`src/rtl/sync_fifo_ctrl.sv`:
```
// Single-clock FIFO with storage, FWFT/registered read, status flags,
// occupancy count, overflow/underflow pulses and synchronous flush.
//
// Ports:
//   i_clk, i_rst (async assert, sync release), i_clr (sync flush)
//   i_wr_en/i_wr_data   write side
//   i_rd_en/o_rd_data/o_rd_valid   read side
//   o_full, o_empty, o_almost_full, o_almost_empty, o_count   status
//   o_overflow, o_underflow   one-cycle error pulses
module sync_fifo_ctrl #(
    parameter int DataWidth         = 16,
    parameter int Depth             = 16,
    parameter int Fwft              = 1,
    parameter int AlmostFullThresh  = Depth - 2,
    parameter int AlmostEmptyThresh = 2,
    localparam int CntWidth         = $clog2(Depth + 1)
) (
    input  logic                 i_clk,
    input  logic                 i_rst,
    input  logic                 i_clr,
    input  logic                 i_wr_en,
    input  logic [DataWidth-1:0] i_wr_data,
    input  logic                 i_rd_en,
    output logic [DataWidth-1:0] o_rd_data,
    output logic                 o_rd_valid,
    output logic                 o_full,
    output logic                 o_empty,
    output logic                 o_almost_full,
    output logic                 o_almost_empty,
    output logic [CntWidth-1:0]  o_count,
    output logic                 o_overflow,
    output logic                 o_underflow
);

    localparam int PtrWidth = $clog2(Depth);
    localparam logic [PtrWidth-1:0] PtrLast = PtrWidth'(Depth - 1);
    localparam logic [CntWidth-1:0] CntFull = CntWidth'(Depth);
    localparam logic [CntWidth-1:0] AfTh    = CntWidth'(AlmostFullThresh);
    localparam logic [CntWidth-1:0] AeTh    = CntWidth'(AlmostEmptyThresh);

    // Reset takes effect at once but is released only on a clock edge,
    // so no flop sees the release close to an active edge.
    logic rst_meta_q;
    logic rst_q;

    always_ff @(posedge i_clk or posedge i_rst) begin
        if (i_rst) begin
            rst_meta_q <= 1'b1;
            rst_q      <= 1'b1;
        end else begin
            rst_meta_q <= 1'b0;
            rst_q      <= rst_meta_q;
        end
    end

    logic [DataWidth-1:0] mem_q [Depth];

    logic [PtrWidth-1:0] wr_ptr_q, wr_ptr_d;
    logic [PtrWidth-1:0] rd_ptr_q, rd_ptr_d;
    logic [CntWidth-1:0] cnt_q, cnt_d;
    logic full_q, empty_q, af_q, ae_q;
    logic ovf_q, unf_q;

    logic wr_acc;
    logic rd_acc;

    // A full FIFO rejects writes even when a read pops in the same cycle.
    assign wr_acc = i_wr_en && !full_q && !i_clr;
    assign rd_acc = i_rd_en && !empty_q && !i_clr;

    always_ff @(posedge i_clk) begin
        if (wr_acc) begin
            mem_q[wr_ptr_q] <= i_wr_data;
        end
    end

    always_comb begin
        wr_ptr_d = wr_ptr_q;
        rd_ptr_d = rd_ptr_q;
        cnt_d    = cnt_q;
        if (i_clr) begin
            wr_ptr_d = '0;
            rd_ptr_d = '0;
            cnt_d    = '0;
        end else begin
            // Explicit wrap: Depth need not be a power of two.
            if (wr_acc) begin
                wr_ptr_d = (wr_ptr_q == PtrLast) ? '0
                         : wr_ptr_q + PtrWidth'(1);
            end
            if (rd_acc) begin
                rd_ptr_d = (rd_ptr_q == PtrLast) ? '0
                         : rd_ptr_q + PtrWidth'(1);
            end
            case ({wr_acc, rd_acc})
                2'b10:   cnt_d = cnt_q + CntWidth'(1);
                2'b01:   cnt_d = cnt_q - CntWidth'(1);
                default: cnt_d = cnt_q;
            endcase
        end
    end

    // Flags come from the next count so they line up with o_count.
    always_ff @(posedge i_clk or posedge rst_q) begin
        if (rst_q) begin
            wr_ptr_q <= '0;
            rd_ptr_q <= '0;
            cnt_q    <= '0;
            full_q   <= 1'b0;
            empty_q  <= 1'b1;
            af_q     <= 1'b0;
            ae_q     <= 1'b1;
            ovf_q    <= 1'b0;
            unf_q    <= 1'b0;
        end else begin
            wr_ptr_q <= wr_ptr_d;
            rd_ptr_q <= rd_ptr_d;
            cnt_q    <= cnt_d;
            full_q   <= (cnt_d == CntFull);
            empty_q  <= (cnt_d == '0);
            af_q     <= (cnt_d >= AfTh);
            ae_q     <= (cnt_d <= AeTh);
            ovf_q    <= i_wr_en && full_q && !i_clr;
            unf_q    <= i_rd_en && empty_q && !i_clr;
        end
    end

    generate
        if (Fwft != 0) begin : g_fwft
            // Masked while empty so stale array words never leak out.
            assign o_rd_data  = empty_q ? '0 : mem_q[rd_ptr_q];
            assign o_rd_valid = !empty_q;
        end else begin : g_reg
            logic [DataWidth-1:0] rd_data_q;
            logic                 rd_valid_q;

            always_ff @(posedge i_clk or posedge rst_q) begin
                if (rst_q) begin
                    rd_data_q  <= '0;
                    rd_valid_q <= 1'b0;
                end else begin
                    rd_valid_q <= rd_acc;
                    if (rd_acc) begin
                        rd_data_q <= mem_q[rd_ptr_q];
                    end
                end
            end

            assign o_rd_data  = rd_data_q;
            assign o_rd_valid = rd_valid_q;
        end
    endgenerate

    assign o_full         = full_q;
    assign o_empty        = empty_q;
    assign o_almost_full  = af_q;
    assign o_almost_empty = ae_q;
    assign o_count        = cnt_q;
    assign o_overflow     = ovf_q;
    assign o_underflow    = unf_q;

endmodule
```
`config.mk`:
```
export PLATFORM = asap7
export DESIGN_NAME = sync_fifo_ctrl
export DESIGN_NICKNAME = d
export VERILOG_FILES = /design/src/rtl/sync_fifo_ctrl.sv
export SDC_FILE = /design/constraint.sdc
export NUM_CORES = 1
export LEC_CHECK = 0
export BUFFER_PORTS_ARGS = -buffer_cell BUFx2_ASAP7_75t_R
export CAP_MARGIN = 15
export CORE_ASPECT_RATIO = 1.1
export CORE_MARGIN = 1
export CORE_UTILIZATION = 56
export CORNER = BC
export DETAILED_ROUTE_END_ITERATION = 12
export GPL_TIMING_DRIVEN = 0
export PLACE_DENSITY = 0.75
export SKIP_LAST_GASP = 1
export SYNTH_ARGS = -nofsm -noshare
export SYNTH_HDL_FRONTEND = slang
export SYNTH_SLANG_ARGS = --single-unit
```
`constraint.sdc`:
```
# times in ps, capacitances in fF
create_clock -name i_clk -period 465 [get_ports i_clk]
set_input_delay 69.75 -clock i_clk [delete_from_list [all_inputs] [get_ports i_clk]]
set_output_delay 69.75 -clock i_clk [all_outputs]
set_load 2 [all_outputs]
```
==> results of run 1 <==
==> power by group through the flow <==
stage / Combinational [mW] / Sequential, mW / Clock (mW)
floorplan: 0.788 / 1.29 / 0
global route: 1.00 / 1.29 / 0.775
finish: 0.969 / 1.29 / 0.747
detailed placement: 0.959 / 1.31 / 0
global placement: 0.954 / 1.31 / 0
CTS: 0.963 / 1.28 / 0.745
==> path summary, 6_finish.rpt <==
kind / slack [ps] / startpoint / to / depth (start not counted)
setup reg to reg: 199 / o_full / o_full / 10
hold / removal: 6 / i_wr_en / o_overflow / 2
min in group asynchronous: 17 / i_rst / rst_meta_q / 4
setup / recovery: 85 / rd_ptr_q[1] / o_rd_data[8] / 8
hold reg to reg: 32 / rst_meta_q / rst_q / 1
max in group asynchronous: 358 / rst_q / o_empty / 0
==> placed cells by master, fill, tap and decap left out, types with 6 or more instances in the layout <==
cell,synthesis,routed
BUFx4f_ASAP7_75t_R,4,6
INVx1_ASAP7_75t_R,132,132
OA211x2_ASAP7_75t_R,129,129
OR3x1_ASAP7_75t_R,52,52
DFFHQNx1_ASAP7_75t_R,256,256
OA21x2_ASAP7_75t_R,140,140
BUFx6f_ASAP7_75t_R,8,8
NOR2x1_ASAP7_75t_R,140,140
AND2x2_ASAP7_75t_R,20,20
DFFASRHQNx1_ASAP7_75t_R,21,21
TIEHIx1_ASAP7_75t_R,1,21
AND3x1_ASAP7_75t_R,26,26
BUFx8_ASAP7_75t_R,0,31
XNOR2x2_ASAP7_75t_R,6,6
AND4x1_ASAP7_75t_R,7,7
BUFx3_ASAP7_75t_R,44,44
AO21x1_ASAP7_75t_R,151,151
BUFx2_ASAP7_75t_R,75,135
NAND2x1_ASAP7_75t_R,244,244
OAI21x1_ASAP7_75t_R,20,20
==> timing repair <==
item | 4_1_cts | 5_1_grt
hold endpoints to repair | 2 | 2
setup buffers | 0 | 0
hold buffers | 1 | 1
==> flip-flops by register name (all words and copies together) (netlist names) <==
register        flops
rst_q               1
o_empty             1
o_underflow         1
mem_q             256
wr_ptr_q            4
o_almost_empty      1
rst_meta_q          1
o_count             5
rd_ptr_q            4
o_overflow          1
o_almost_full       1
o_full              1
==> kinds of logic after synthesis <==
logic type / share of synthesized area [%]
AO/OA/AOI/OAI: 23.93
XOR/XNOR: 0.4982
adder cells (fa/ha/maj): 0.1057
buffers and inverters: 8.900
flip-flops: 42.77
other: 0.04529
AND/OR/NAND/NOR: 23.75
==> final cells by class <==
type | instances | share of cell area, %
repair buffers | 48 | 1.669
inverters | 139 | 2.977
multi-input cells | 963 | 44.49
clock buffers | 52 | 3.708
clock inverters | 2 | 0.08347
flip-flops and latches | 277 | 39.41
well taps | 142 | 1.976
tie cells | 22 | 0.4591
plain buffers | 131 | 5.224
==> routing by layer <==
layer | global-route usage [%] | vias up | wire [µm]
M7 | 0 | - | 0
M6 | 0 | 0 | 0
M5 | 2.944 | 0 | 136
M4 | 3.149 | 106 | 629
M3 | 30.51 | 1034 | 2561
M2 | 33.24 | 7780 | 1788
M1 | - | 5172 | -
==> impl_table.tex, run 1 <==
\begin{tabular}{lr}
\hline
Metric & Value \\
\hline
\multicolumn{2}{l}{\textbf{Run status}} \\
\quad Status & finished clean \\
\multicolumn{2}{l}{\textbf{Power}} \\
\quad Worst vdd ir & 0.003991 V \\
\quad Part of the power in registers & 42.8\% \\
\quad Pwr per Cell Area & 14320 nW/µm² \\
\quad Share of power burned in combinational logic & 32.3\% \\
\quad Leak pwr & 142.3 nW \\
\quad Switching part of the total & 30.51\% \\
\quad Switching pwr & 0.9157 mW \\
\quad Int Power & 2.086 mW \\
\quad Clock Power Share & 24.9\% \\
\quad Sum of internal, switching and leakage power & 3.002 mW \\
\multicolumn{2}{l}{\textbf{STA}} \\
\quad Final hold violations & 0 \\
\quad Min cycle time layout & 379.9 ps \\
\quad Slew of the pin with the lowest slew margin & 132.1 ps \\
\quad Setup violation total in the final timing report & 0 \\
\quad FMAX & 2.632 GHz \\
\quad Worst path setup slack after routing & 85.12 ps \\
\quad Worst slew margin relative to its limit & 58.71\% \\
\quad RSZ-0062 raised after global routing & no \\
\quad Slew Viols, Final & 0 \\
\quad Final setup TNS & 0 ps \\
\quad Hold Slack & 5.929 ps \\
\quad Final worst-path cycle share & 81.69\% \\
\quad Worst Skew & 5.792 ps \\
\multicolumn{2}{l}{\textbf{Place}} \\
\quad Worst slack, placed & 151.7 ps \\
\quad Final HPWL DP & 3710 µm \\
\quad Last weighted congestion value of the routability-driven placer & 0.6668 \\
\quad Number of port buffers & 46 \\
\quad Placed cell count & 1720 \\
\quad Post-place instance area & 201.5 µm² \\
\multicolumn{2}{l}{\textbf{Critical path}} \\
\quad Critical Path Fanout Max & 10 \\
\quad Critical Path RT & 395 ps \\
\quad Worst Setup End Kind & primary output \\
\quad Total buffers and inverters traversed by the critical path & 4 \\
\quad Cell repeated most along the worst path & BUFx2\_ASAP7\_75t\_R \\
\quad Biggest cell delay along the critical path & 50 ps \\
\quad Chain of cells forming the critical path & INVx1, BUFx2, BUFx2, OA211x2, OR3x1, AND3x1, OA21x2, BUFx2 \\
\quad Arrival @ worst endpoint & 310 ps \\
\quad CP max stage cell & DFFASRHQNx1\_ASAP7\_75t\_R \\
\quad Top Family by Delay on Critical Path & buffers and inverters \\
\quad Startpoint types & flop \\
\quad Setup CP Type & flop to primary output \\
\multicolumn{2}{l}{\textbf{Route}} \\
\quad First-iteration detailed-routing DRC count & 360 \\
\quad Routed via count & 14092 \\
\quad Routed length per placed instance & 2.881 µm \\
\quad Via density & 7.935 \\
\quad Wire length after detailed routing & 5116 µm \\
\quad Remaining antenna violation count & 0 \\
\quad Number of search-and-repair iterations in the first detailed-routing pass & 4 \\
\quad DRC violation count after routing & 0 \\
\multicolumn{2}{l}{\textbf{CTS}} \\
\quad Max clock buf depth & 3 \\
\quad Clock Root Buffer & BUFx4\_ASAP7\_75t\_R \\
\quad Clock edge transition at the registers on the reported setup and hold paths & 12 ps \\
\quad TritonCTS buffer count & 31 \\
\quad CTS tree & built \\
\quad Num Clock Sinks & 277 \\
\quad H-tree Lvls & 1 \\
\quad CTS resizes & 0 \\
\quad Clk Latency, worst-skew pair & 77 ps \\
\multicolumn{2}{l}{\textbf{Synth}} \\
\quad Library cell with the largest summed area after synthesis & DFFHQNx1\_ASAP7\_75t\_R \\
\quad Top\_reg\_cell synth & DFFHQNx1\_ASAP7\_75t\_R \\
\quad Most frequent cell after synthesis & DFFHQNx1\_ASAP7\_75t\_R \\
\quad Average cell area after synthesis & 0.1277 µm² \\
\quad Top area cells in the synthesized netlist & DFFHQNx1\_ASAP7\_75t\_R 39\%, NAND2x1\_ASAP7\_75t\_R 11\%, OA211x2\_ASAP7\_75t\_R 7.8\%, OA21x2\_ASAP7\_75t\_R 7.4\%, AO21x1\_ASAP7\_75t\_R 6.8\% \\
\quad Synth top area share & 38.65\% \\
\quad Share of async-settable or async-resettable flops after synthesis & 7.581\% \\
\quad Cells after synthesis & 1512 \\
\quad Synth warnings & 1 \\
\quad Synth Register Bits & 277 \\
\quad Commonest cells in the netlist & 256 x DFFHQNx1\_ASAP7\_75t\_R, 244 x NAND2x1\_ASAP7\_75t\_R, 151 x AO21x1\_ASAP7\_75t\_R \\
\quad Cell area after technology mapping & 193.1 µm² \\
\quad Number of distinct library cell variants in the gate-level netlist after synthesis & 36 \\
\quad Sequential cell area fraction in the yosys report & 42.77\% \\
\multicolumn{2}{l}{\textbf{Finish}} \\
\quad Finished Layout Cells & 1776 \\
\quad Multi-input combinational cell area & 93.25 µm² \\
\quad Final design instance area without fill & 209.6 µm² \\
\quad N\_diodes & 0 \\
\quad Utilization after layout & 61.92\% \\
\quad Fraction of layout cells with a size suffix above 1 & 33.66\% \\
\quad Layout overhead on the synthesized area & 8.523\% \\
\quad Net count, final & 1635 \\
\quad Count of filler cells inserted in the layout & 1837 \\
\quad Area taken by flip-flops and latches & 82.61 µm² \\
\multicolumn{2}{l}{\textbf{Floorplan}} \\
\quad Core footprint & 338.5 µm² \\
\quad Die width & 19.71 µm \\
\quad Std-Cell Rows & 71 \\
\quad \# IOs & 49 \\
\quad Initial core utilization & 57.06\% \\
\quad Height of the die & 21.48 µm \\
\quad Die Footprint & 423.3 µm² \\
\multicolumn{2}{l}{\textbf{Global routing}} \\
\quad Maximum number of pins on one net before global-route repair & 20 \\
\quad Remaining global-route overflow & 0 \\
\quad Wire length of the first global-routing pass & 7356 µm \\
\quad Vias in the first global route & 12190 \\
\quad Total routing usage reported by global routing & 14.40\% \\
\multicolumn{2}{l}{\textbf{Min path}} \\
\quad Hold Path Class & input pin to flop \\
\multicolumn{2}{l}{\textbf{Run}} \\
\quad MaxCap Viol Count & 0 \\
\hline
\end{tabular}
Power figures use the tool's default switching activity.
==> run 2: changes to the inputs <==
--- a/config.mk
+++ b/config.mk
@@ -13,7 +13,7 @@
 export CORNER = BC
 export DETAILED_ROUTE_END_ITERATION = 12
 export GPL_TIMING_DRIVEN = 0
-export PLACE_DENSITY = 0.75
+export PLACE_DENSITY = 0.78
 export SKIP_LAST_GASP = 1
 export SYNTH_ARGS = -nofsm -noshare
 export SYNTH_HDL_FRONTEND = slang
==> constraint.sdc (replaced) <==
# times in ps, capacitances in fF
create_clock -name i_clk -period 320 [get_ports i_clk]
set_input_delay 48 -clock i_clk [delete_from_list [all_inputs] [get_ports i_clk]]
set_output_delay 48 -clock i_clk [all_outputs]
set_load 2 [all_outputs]
==> run 2 against run 1 <==
The run now ends with setup timing unresolved. Non-clock buffer count up 13. Worst hold slack worse by 3.1 ps. Worst setup slack worse by 110 ps. Via count up 1.2%. Total power up 46%. Critical path depth up 1. Clock skew down 1.4 ps. Core utilization up 0.68 points. Clock-buffer cell count up 5. Flip-flop and latch count unchanged.
==> impl_table.tex, run 2 (synthesized netlist as in run 1, its figures left out) <==
\begin{tabular}{lr}
\hline
Metric & Value \\
\hline
\multicolumn{2}{l}{\textbf{Run status}} \\
\quad Status & complete, but fails checks \\
\quad Violations in the final reports & setup timing \\
\multicolumn{2}{l}{\textbf{Finish}} \\
\quad Multi-input combinational cell area & 93.25 µm² (unchanged) \\
\quad Count of filler cells inserted in the layout & 1758 (-4.3\%) \\
\quad Net count, final & 1651 (+0.98\%) \\
\quad Largest register FFs & 256 (unchanged) \\
\quad Fraction of layout cells with a size suffix above 1 & 34.38\% (+0.72 points) \\
\quad Commonest non-fill, non-tap cell in the layout & DFFHQNx1\_ASAP7\_75t\_R \\
\quad Area taken by flip-flops and latches & 82.61 µm² (unchanged) \\
\quad Layout overhead on the synthesized area & 9.716\% \\
\quad Most frequent cells in the layout & 256 x DFFHQNx1\_ASAP7\_75t\_R, 244 x NAND2x1\_ASAP7\_75t\_R, 151 x AO21x1\_ASAP7\_75t\_R \\
\quad N\_diodes & 0 (unchanged) \\
\quad Largest reg by FF count & mem\_q \\
\multicolumn{2}{l}{\textbf{Route}} \\
\quad First-iteration detailed-routing DRC count & 402 (+12\%) \\
\quad Routed length per placed instance & 2.810 µm (-2.4\%) \\
\quad DRC violation count after routing & 0 (unchanged) \\
\quad Routed via count & 14256 (+1.2\%) \\
\quad Wire length after detailed routing & 5042 µm (-1.4\%) \\
\quad Number of search-and-repair iterations in the first detailed-routing pass & 6 (+2) \\
\quad Via density & 7.946 (+0.15\%) \\
\quad Remaining antenna violation count & 0 (unchanged) \\
\multicolumn{2}{l}{\textbf{Critical path}} \\
\quad Cell repeated most along the worst path & BUFx6f\_ASAP7\_75t\_R \\
\quad Chain of cells forming the critical path & BUFx6f, BUFx6f, BUFx6f, NAND2x1, OA211x2, OR3x1, AND3x1, OA21x2, BUFx2 \\
\quad Biggest cell delay along the critical path & 44 ps (-6 ps) \\
\quad Arrival @ worst endpoint & 292 ps (-18 ps) \\
\quad Startpoint types & flop \\
\quad Worst Setup End Kind & primary output \\
\quad CP max stage cell & DFFASRHQNx1\_ASAP7\_75t\_R \\
\quad Critical Path RT & 272 ps (-123 ps) \\
\quad Critical Path Fanout Max & 10 (unchanged) \\
\quad Setup CP Type & flop to primary output \\
\multicolumn{2}{l}{\textbf{Place}} \\
\quad Number of port buffers & 46 (unchanged) \\
\quad Last weighted congestion value of the routability-driven placer & 0.6590 (-1.2\%) \\
\quad Final HPWL DP & 3624 µm (-2.3\%) \\
\multicolumn{2}{l}{\textbf{Floorplan}} \\
\quad Initial core utilization & 57.06\% (unchanged) \\
\quad Core footprint & 338.5 µm² (unchanged) \\
\quad Std-Cell Rows & 71 (unchanged) \\
\quad Die width & 19.71 µm (unchanged) \\
\quad \# IOs & 49 (unchanged) \\
\quad Height of the die & 21.48 µm (unchanged) \\
\quad Die Footprint & 423.3 µm² (unchanged) \\
\multicolumn{2}{l}{\textbf{CTS}} \\
\quad Clk Latency, worst-skew pair & 71 ps (-6 ps) \\
\quad H-tree Lvls & 2 (+1) \\
\quad Max clock buf depth & 3 (unchanged) \\
\quad Clock Root Buffer & BUFx4\_ASAP7\_75t\_R \\
\quad Num Clock Sinks & 277 (unchanged) \\
\quad CTS tree & built \\
\quad Clock edge transition at the registers on the reported setup and hold paths & 12 ps (about the same) \\
\quad TritonCTS buffer count & 34 (+9.7\%) \\
\multicolumn{2}{l}{\textbf{STA}} \\
\quad Hold Slack & 2.799 ps (-3.130 ps) \\
\quad Final hold violations & 0 (unchanged) \\
\quad Slew Viols, Final & 0 (unchanged) \\
\quad Min cycle time layout & 340.4 ps \\
\quad Worst path setup slack after routing & -20.38 ps (-105.5 ps) \\
\quad Worst Skew & 4.441 ps (-1.351 ps) \\
\quad RSZ-0062 raised after global routing & yes \\
\quad Slew of the pin with the lowest slew margin & 130.3 ps (-1.862 ps) \\
\quad Final worst-path cycle share & 106.4\% \\
\quad Worst slew margin relative to its limit & 59.29\% (+0.58 points) \\
\quad FMAX & 2.938 GHz \\
\quad Setup violation total in the final timing report & 16 (+16) \\
\multicolumn{2}{l}{\textbf{Power}} \\
\quad Clock Power Share & 24.3\% (-0.6 points) \\
\quad Switching part of the total & 30.49\% (about the same) \\
\quad Switching pwr & 1.333 mW (+46\%) \\
\quad Share of power burned in combinational logic & 33.2\% (+0.9 points) \\
\quad Int Power & 3.038 mW (+46\%) \\
\quad Worst vdd ir & 0.006644 V (+66\%) \\
\quad Pwr per Cell Area & 20630 nW/µm² (+44\%) \\
\quad Leak pwr & 145.2 nW (+2.1\%) \\
\quad Part of the power in registers & 42.5\% (-0.3 points) \\
\quad Sum of internal, switching and leakage power & 4.371 mW (+46\%) \\
\multicolumn{2}{l}{\textbf{Min path}} \\
\quad Hold Path Class & input pin to flop \\
\multicolumn{2}{l}{\textbf{Global routing}} \\
\quad Remaining global-route overflow & 0 (unchanged) \\
\quad Vias in the first global route & 12454 (+2.2\%) \\
\quad Wire length of the first global-routing pass & 7260 µm (-1.3\%) \\
\quad Maximum number of pins on one net before global-route repair & 20 (unchanged) \\
\quad Total routing usage reported by global routing & 14.20\% (-0.20 points) \\
\multicolumn{2}{l}{\textbf{Run}} \\
\quad MaxCap Viol Count & 0 (unchanged) \\
\hline
\end{tabular}
## run 2: cell count changes in the layout (fill, tap and decap cells not counted), sizes merged
cell and change:
BUF +18
## run 2: path summary, 6_finish.rpt
kind / startpoint / end / slack, ps / cells after the start
min in group asynchronous: i_rst / rst_q / 11 / 5
min reg2reg: rst_meta_q / rst_q / 33 / 1
max: rd_ptr_q[0] / o_rd_data[12] / -20 / 9
max reg2reg: o_full / o_full / 52 / 10
min: i_wr_data[7] / mem_q[15][7] / 3 / 2
max in group asynchronous: rst_q / o_empty / 213 / 0
## run 2: power groups by stage
stage / combinational (mW) / clock [mW] / sequential, mW
floorplan: 1.15 / 0 / 1.88
global placement: 1.39 / 0 / 1.89
detailed placement: 1.40 / 0 / 1.90
CTS: 1.43 / 1.06 / 1.86
global route: 1.49 / 1.10 / 1.87
finish: 1.45 / 1.06 / 1.86
## run 2: layout make-up
cell class	instances	share of cell area, %
inverters	139	2.945
clock inverters	2	0.08945
clock buffers	57	3.660
tie cells	22	0.4541
plain buffers	131	5.759
repair buffers	61	2.147
multi-input cells	963	44.01
flip-flops and latches	277	38.98
well taps	142	1.954
## run 2: worst max-delay path: cells and delay by family (launching register included)
family,cells,cell delay [ps]
AO/OA/AOI/OAI,2,47
buffers and inverters,4,69
flip-flops,1,44
AND/OR/NAND/NOR,3,49
## run 2: per-layer routing
layer	wire length [µm]	up-vias	GRT usage [%]
M7	17	-	0.4140
M1	-	5205	-
M4	724	136	4.567
M2	1671	7794	31.52
M3	2489	1110	29.74
M6	1	5	0.01482
M5	139	6	2.973
## run 2: per-stage QoR
stage	setup TNS, ps	util, %	std cells	area (µm²)	setup WS, ps
3_5_place_dp	0	59.53	1720	201.5	27.44
5_1_grt	-371.2	62.60	1794	211.9	-26.89
4_1_cts	-242.4	62.35	1787	211.1	-16.80
6_report	-264.9	62.60	1794	211.9	-20.38
2_1_floorplan	0	-	1532	194.0	44.05
3_3_place_gp	0	59.53	1720	201.5	29.34
## run 2: what timing repair did
item,in CTS,in global routing
setup buffers,1,0
resized for setup,37,11
hold buffers,5,7
cloned,2,0
endpoints found under the hold margin,4,8
endpoints found under the setup margin,16,16
==> run 3: changes to the inputs <==
--- a/config.mk
+++ b/config.mk
@@ -5,15 +5,15 @@
 export SDC_FILE = /design/constraint.sdc
 export NUM_CORES = 1
 export LEC_CHECK = 0
-export BUFFER_PORTS_ARGS = -buffer_cell BUFx2_ASAP7_75t_R
 export CAP_MARGIN = 15
 export CORE_ASPECT_RATIO = 1.1
 export CORE_MARGIN = 1
 export CORE_UTILIZATION = 56
 export CORNER = BC
 export DETAILED_ROUTE_END_ITERATION = 12
+export DONT_BUFFER_PORTS = 1
 export GPL_TIMING_DRIVEN = 0
-export PLACE_DENSITY = 0.78
+export PLACE_DENSITY = 0.77
 export SKIP_LAST_GASP = 1
 export SYNTH_ARGS = -nofsm -noshare
 export SYNTH_HDL_FRONTEND = slang
==> run 3 against run 2 <==
The flow still finishes with violations (setup timing). Cell count up 0.17%. Flip-flop and latch count is the same. Core utilization up 0.49 points. Highest routed layer is now M6.
==> impl_table.tex, run 3 (synthesized netlist as in run 1, its figures left out) <==
\begin{tabular}{lr}
\hline
Metric & Value \\
\hline
\multicolumn{2}{l}{\textbf{Run status}} \\
\quad Status & complete, but fails checks \\
\quad Violations in the final reports & setup timing \\
\multicolumn{2}{l}{\textbf{Power}} \\
\quad Leak pwr & 147.3 nW (+1.4\%) \\
\quad Part of the power in registers & 41.7\% (-0.8 points) \\
\quad Worst vdd ir & 0.006392 V (-3.8\%) \\
\quad Pwr per Cell Area & 21030 nW/µm² (+1.9\%) \\
\quad Int Power & 3.133 mW (+3.1\%) \\
\quad Clock Power Share & 26.5\% (+2.2 points) \\
\quad Share of power burned in combinational logic & 31.8\% (-1.4 points) \\
\quad Switching pwr & 1.357 mW (+1.8\%) \\
\quad Switching part of the total & 30.23\% (-0.26 points) \\
\multicolumn{2}{l}{\textbf{Finish}} \\
\quad Largest register FFs & 256 (unchanged) \\
\quad N\_diodes & 0 (unchanged) \\
\quad Net count, final & 1653 (+0.12\%) \\
\quad Layout overhead on the synthesized area & 10.57\% \\
\quad Fraction of layout cells with a size suffix above 1 & 34.50\% (+0.12 points) \\
\quad Commonest non-fill, non-tap cell in the layout & DFFHQNx1\_ASAP7\_75t\_R \\
\quad Most frequent cells in the layout & 256 x DFFHQNx1\_ASAP7\_75t\_R, 244 x NAND2x1\_ASAP7\_75t\_R, 151 x AO21x1\_ASAP7\_75t\_R \\
\quad Finished Layout Cells & 1797 (+0.17\%) \\
\quad Largest reg by FF count & mem\_q \\
\multicolumn{2}{l}{\textbf{STA}} \\
\quad Final hold violations & 0 (unchanged) \\
\quad Worst slew margin relative to its limit & 58.65\% (-0.64 points) \\
\quad Slew Viols, Final & 0 (unchanged) \\
\quad Worst path setup slack after routing & -9.816 ps (+10.56 ps) \\
\quad Setup violation total in the final timing report & 16 (unchanged) \\
\quad Worst Skew & 5.389 ps (+0.9478 ps) \\
\quad Slew of the pin with the lowest slew margin & 132.3 ps (+2.038 ps) \\
\quad RSZ-0062 raised after global routing & yes \\
\quad Final worst-path cycle share & 103.1\% (-3.3 points) \\
\quad Min cycle time layout & 329.8 ps (-10.56 ps) \\
\quad FMAX & 3.032 GHz (+3.2\%) \\
\quad Hold Slack & 5.114 ps (+2.315 ps) \\
\multicolumn{2}{l}{\textbf{CTS}} \\
\quad Clock Root Buffer & BUFx4\_ASAP7\_75t\_R \\
\quad CTS tree & built \\
\quad Num Clock Sinks & 277 (unchanged) \\
\quad Max clock buf depth & 3 (unchanged) \\
\quad Clock edge transition at the registers on the reported setup and hold paths & 13 ps (about the same) \\
\quad TritonCTS buffer count & 31 (-8.8\%) \\
\quad H-tree Lvls & 1 (-1) \\
\quad Clk Latency, worst-skew pair & 78 ps (+7 ps) \\
\multicolumn{2}{l}{\textbf{Route}} \\
\quad First-iteration detailed-routing DRC count & 297 (-26\%) \\
\quad DRC violation count after routing & 0 (unchanged) \\
\quad Wire length after detailed routing & 5155 µm (+2.2\%) \\
\quad Remaining antenna violation count & 0 (unchanged) \\
\quad Via density & 7.918 (-0.36\%) \\
\quad Routed length per placed instance & 2.869 µm (+2.1\%) \\
\quad Number of search-and-repair iterations in the first detailed-routing pass & 4 (-2) \\
\quad Routed via count & 14229 (-0.19\%) \\
\multicolumn{2}{l}{\textbf{Critical path}} \\
\quad Startpoint types & flop \\
\quad Critical Path RT & 272 ps (about the same) \\
\quad Arrival @ worst endpoint & 282 ps (-11 ps) \\
\quad Worst Setup End Kind & primary output \\
\quad Critical Path Fanout Max & 10 (unchanged) \\
\quad Chain of cells forming the critical path & BUFx6f, BUFx4f, NAND2x1, OA211x2, OR3x1, OA211x2, OA21x2 \\
\quad Setup CP Type & flop to primary output \\
\quad CP max stage cell & DFFASRHQNx1\_ASAP7\_75t\_R \\
\quad Cell repeated most along the worst path & OA211x2\_ASAP7\_75t\_R \\
\quad Biggest cell delay along the critical path & 43 ps (-2 ps) \\
\multicolumn{2}{l}{\textbf{Global routing}} \\
\quad Remaining global-route overflow & 0 (unchanged) \\
\quad Wire length of the first global-routing pass & 7378 µm (+1.6\%) \\
\quad Vias in the first global route & 12162 (-2.3\%) \\
\quad Total routing usage reported by global routing & 14.52\% (+0.32 points) \\
\quad Maximum number of pins on one net before global-route repair & 20 (unchanged) \\
\multicolumn{2}{l}{\textbf{Floorplan}} \\
\quad \# IOs & 49 (unchanged) \\
\quad Height of the die & 21.48 µm (unchanged) \\
\quad Std-Cell Rows & 71 (unchanged) \\
\quad Die Footprint & 423.3 µm² (unchanged) \\
\quad Core footprint & 338.5 µm² (unchanged) \\
\quad Initial core utilization & 57.06\% (unchanged) \\
\quad Die width & 19.71 µm (unchanged) \\
\multicolumn{2}{l}{\textbf{Place}} \\
\quad Final HPWL DP & 3637 µm (+0.38\%) \\
\quad Worst slack, placed & 26.72 ps (-0.7133 ps) \\
\quad Number of port buffers & 0 (-100\%) \\
\quad Last weighted congestion value of the routability-driven placer & 0.6537 (-0.80\%) \\
\quad Placed cell count & 1674 (-2.7\%) \\
\multicolumn{2}{l}{\textbf{Run}} \\
\quad MaxCap Viol Count & 0 (unchanged) \\
\multicolumn{2}{l}{\textbf{Min path}} \\
\quad Hold Path Class & input pin to flop \\
\hline
\end{tabular}
-- run 3: cell count changes in the layout (fill, tap and decap cells not counted), sizes merged --
cell / delta
BUF: +2
INV: +1
-- run 3: layout make-up --
type                    instances  area [µm²]
well taps                     142       4.141
fillers                      1761       125.0
inverters                     139       6.269
clock buffers                  54       8.748
tie cells                      22      0.9623
plain buffers                 131       12.45
clock inverters                 3      0.2187
flip-flops and latches        277       82.61
repair buffers                 66       4.899
multi-input cells             963       93.25
-- run 3: metal layers --
layer  up-vias  global-route usage (%)  wire length [µm]
M7           -                       0                 0
M6           0                       0                 5
M5           6                   2.683               120
M4         120                   4.400               711
M3        1071                   30.99              2606
M2        7822                   32.35              1710
M1        5210                       -                 -
-- run 3: what timing repair did --
action	CTS	global route
hold buffers	56	8
setup endpoints to repair	16	16
setup buffers	1	0
cloned	0	1
resized for setup	45	8
endpoints found under the hold margin	96	23
-- run 3: path summary, 6_finish.rpt --
kind,startpoint,end,slack (ps),cells after the start
max,rd_ptr_q[0],o_rd_data[6],-10,7
min in group asynchronous,i_rst,rst_q,16,6
min,i_clr,rd_ptr_q[1],5,3
min reg2reg,rst_meta_q,rst_q,33,1
max in group asynchronous,rst_q,o_empty,210,0
max reg2reg,o_empty,o_full,44,9
-- run 3: stage by stage --
step	util, %	cell area [µm²]	total power [mW]	TNS [ps]
after floorplan	-	194.0	3.025	0
after global placement	58.54	198.2	3.213	0
after detailed placement	58.54	198.2	3.221	0
after CTS	62.82	212.6	4.453	-70.36
after global routing	63.09	213.6	4.572	-208.1
final	63.09	213.6	4.490	-103.8
-- run 3: worst max-delay path: cells and delay by family, from the launching register on --
kind,cells,cell delay [ps]
compound gates,3,80
buf+inv,2,42
flops,1,43
simple gates,2,31
-- run 3: power by group through the flow --
| stage | Sequential [mW] | Clock [mW] | Combinational, mW |
|---|---|---|---|
| after floorplan | 1.88 | 0 | 1.15 |
| after global routing | 1.88 | 1.23 | 1.46 |
| after CTS | 1.87 | 1.19 | 1.40 |
| final | 1.87 | 1.19 | 1.43 |
| after detailed placement | 1.91 | 0 | 1.31 |
| after global placement | 1.91 | 0 | 1.31 |
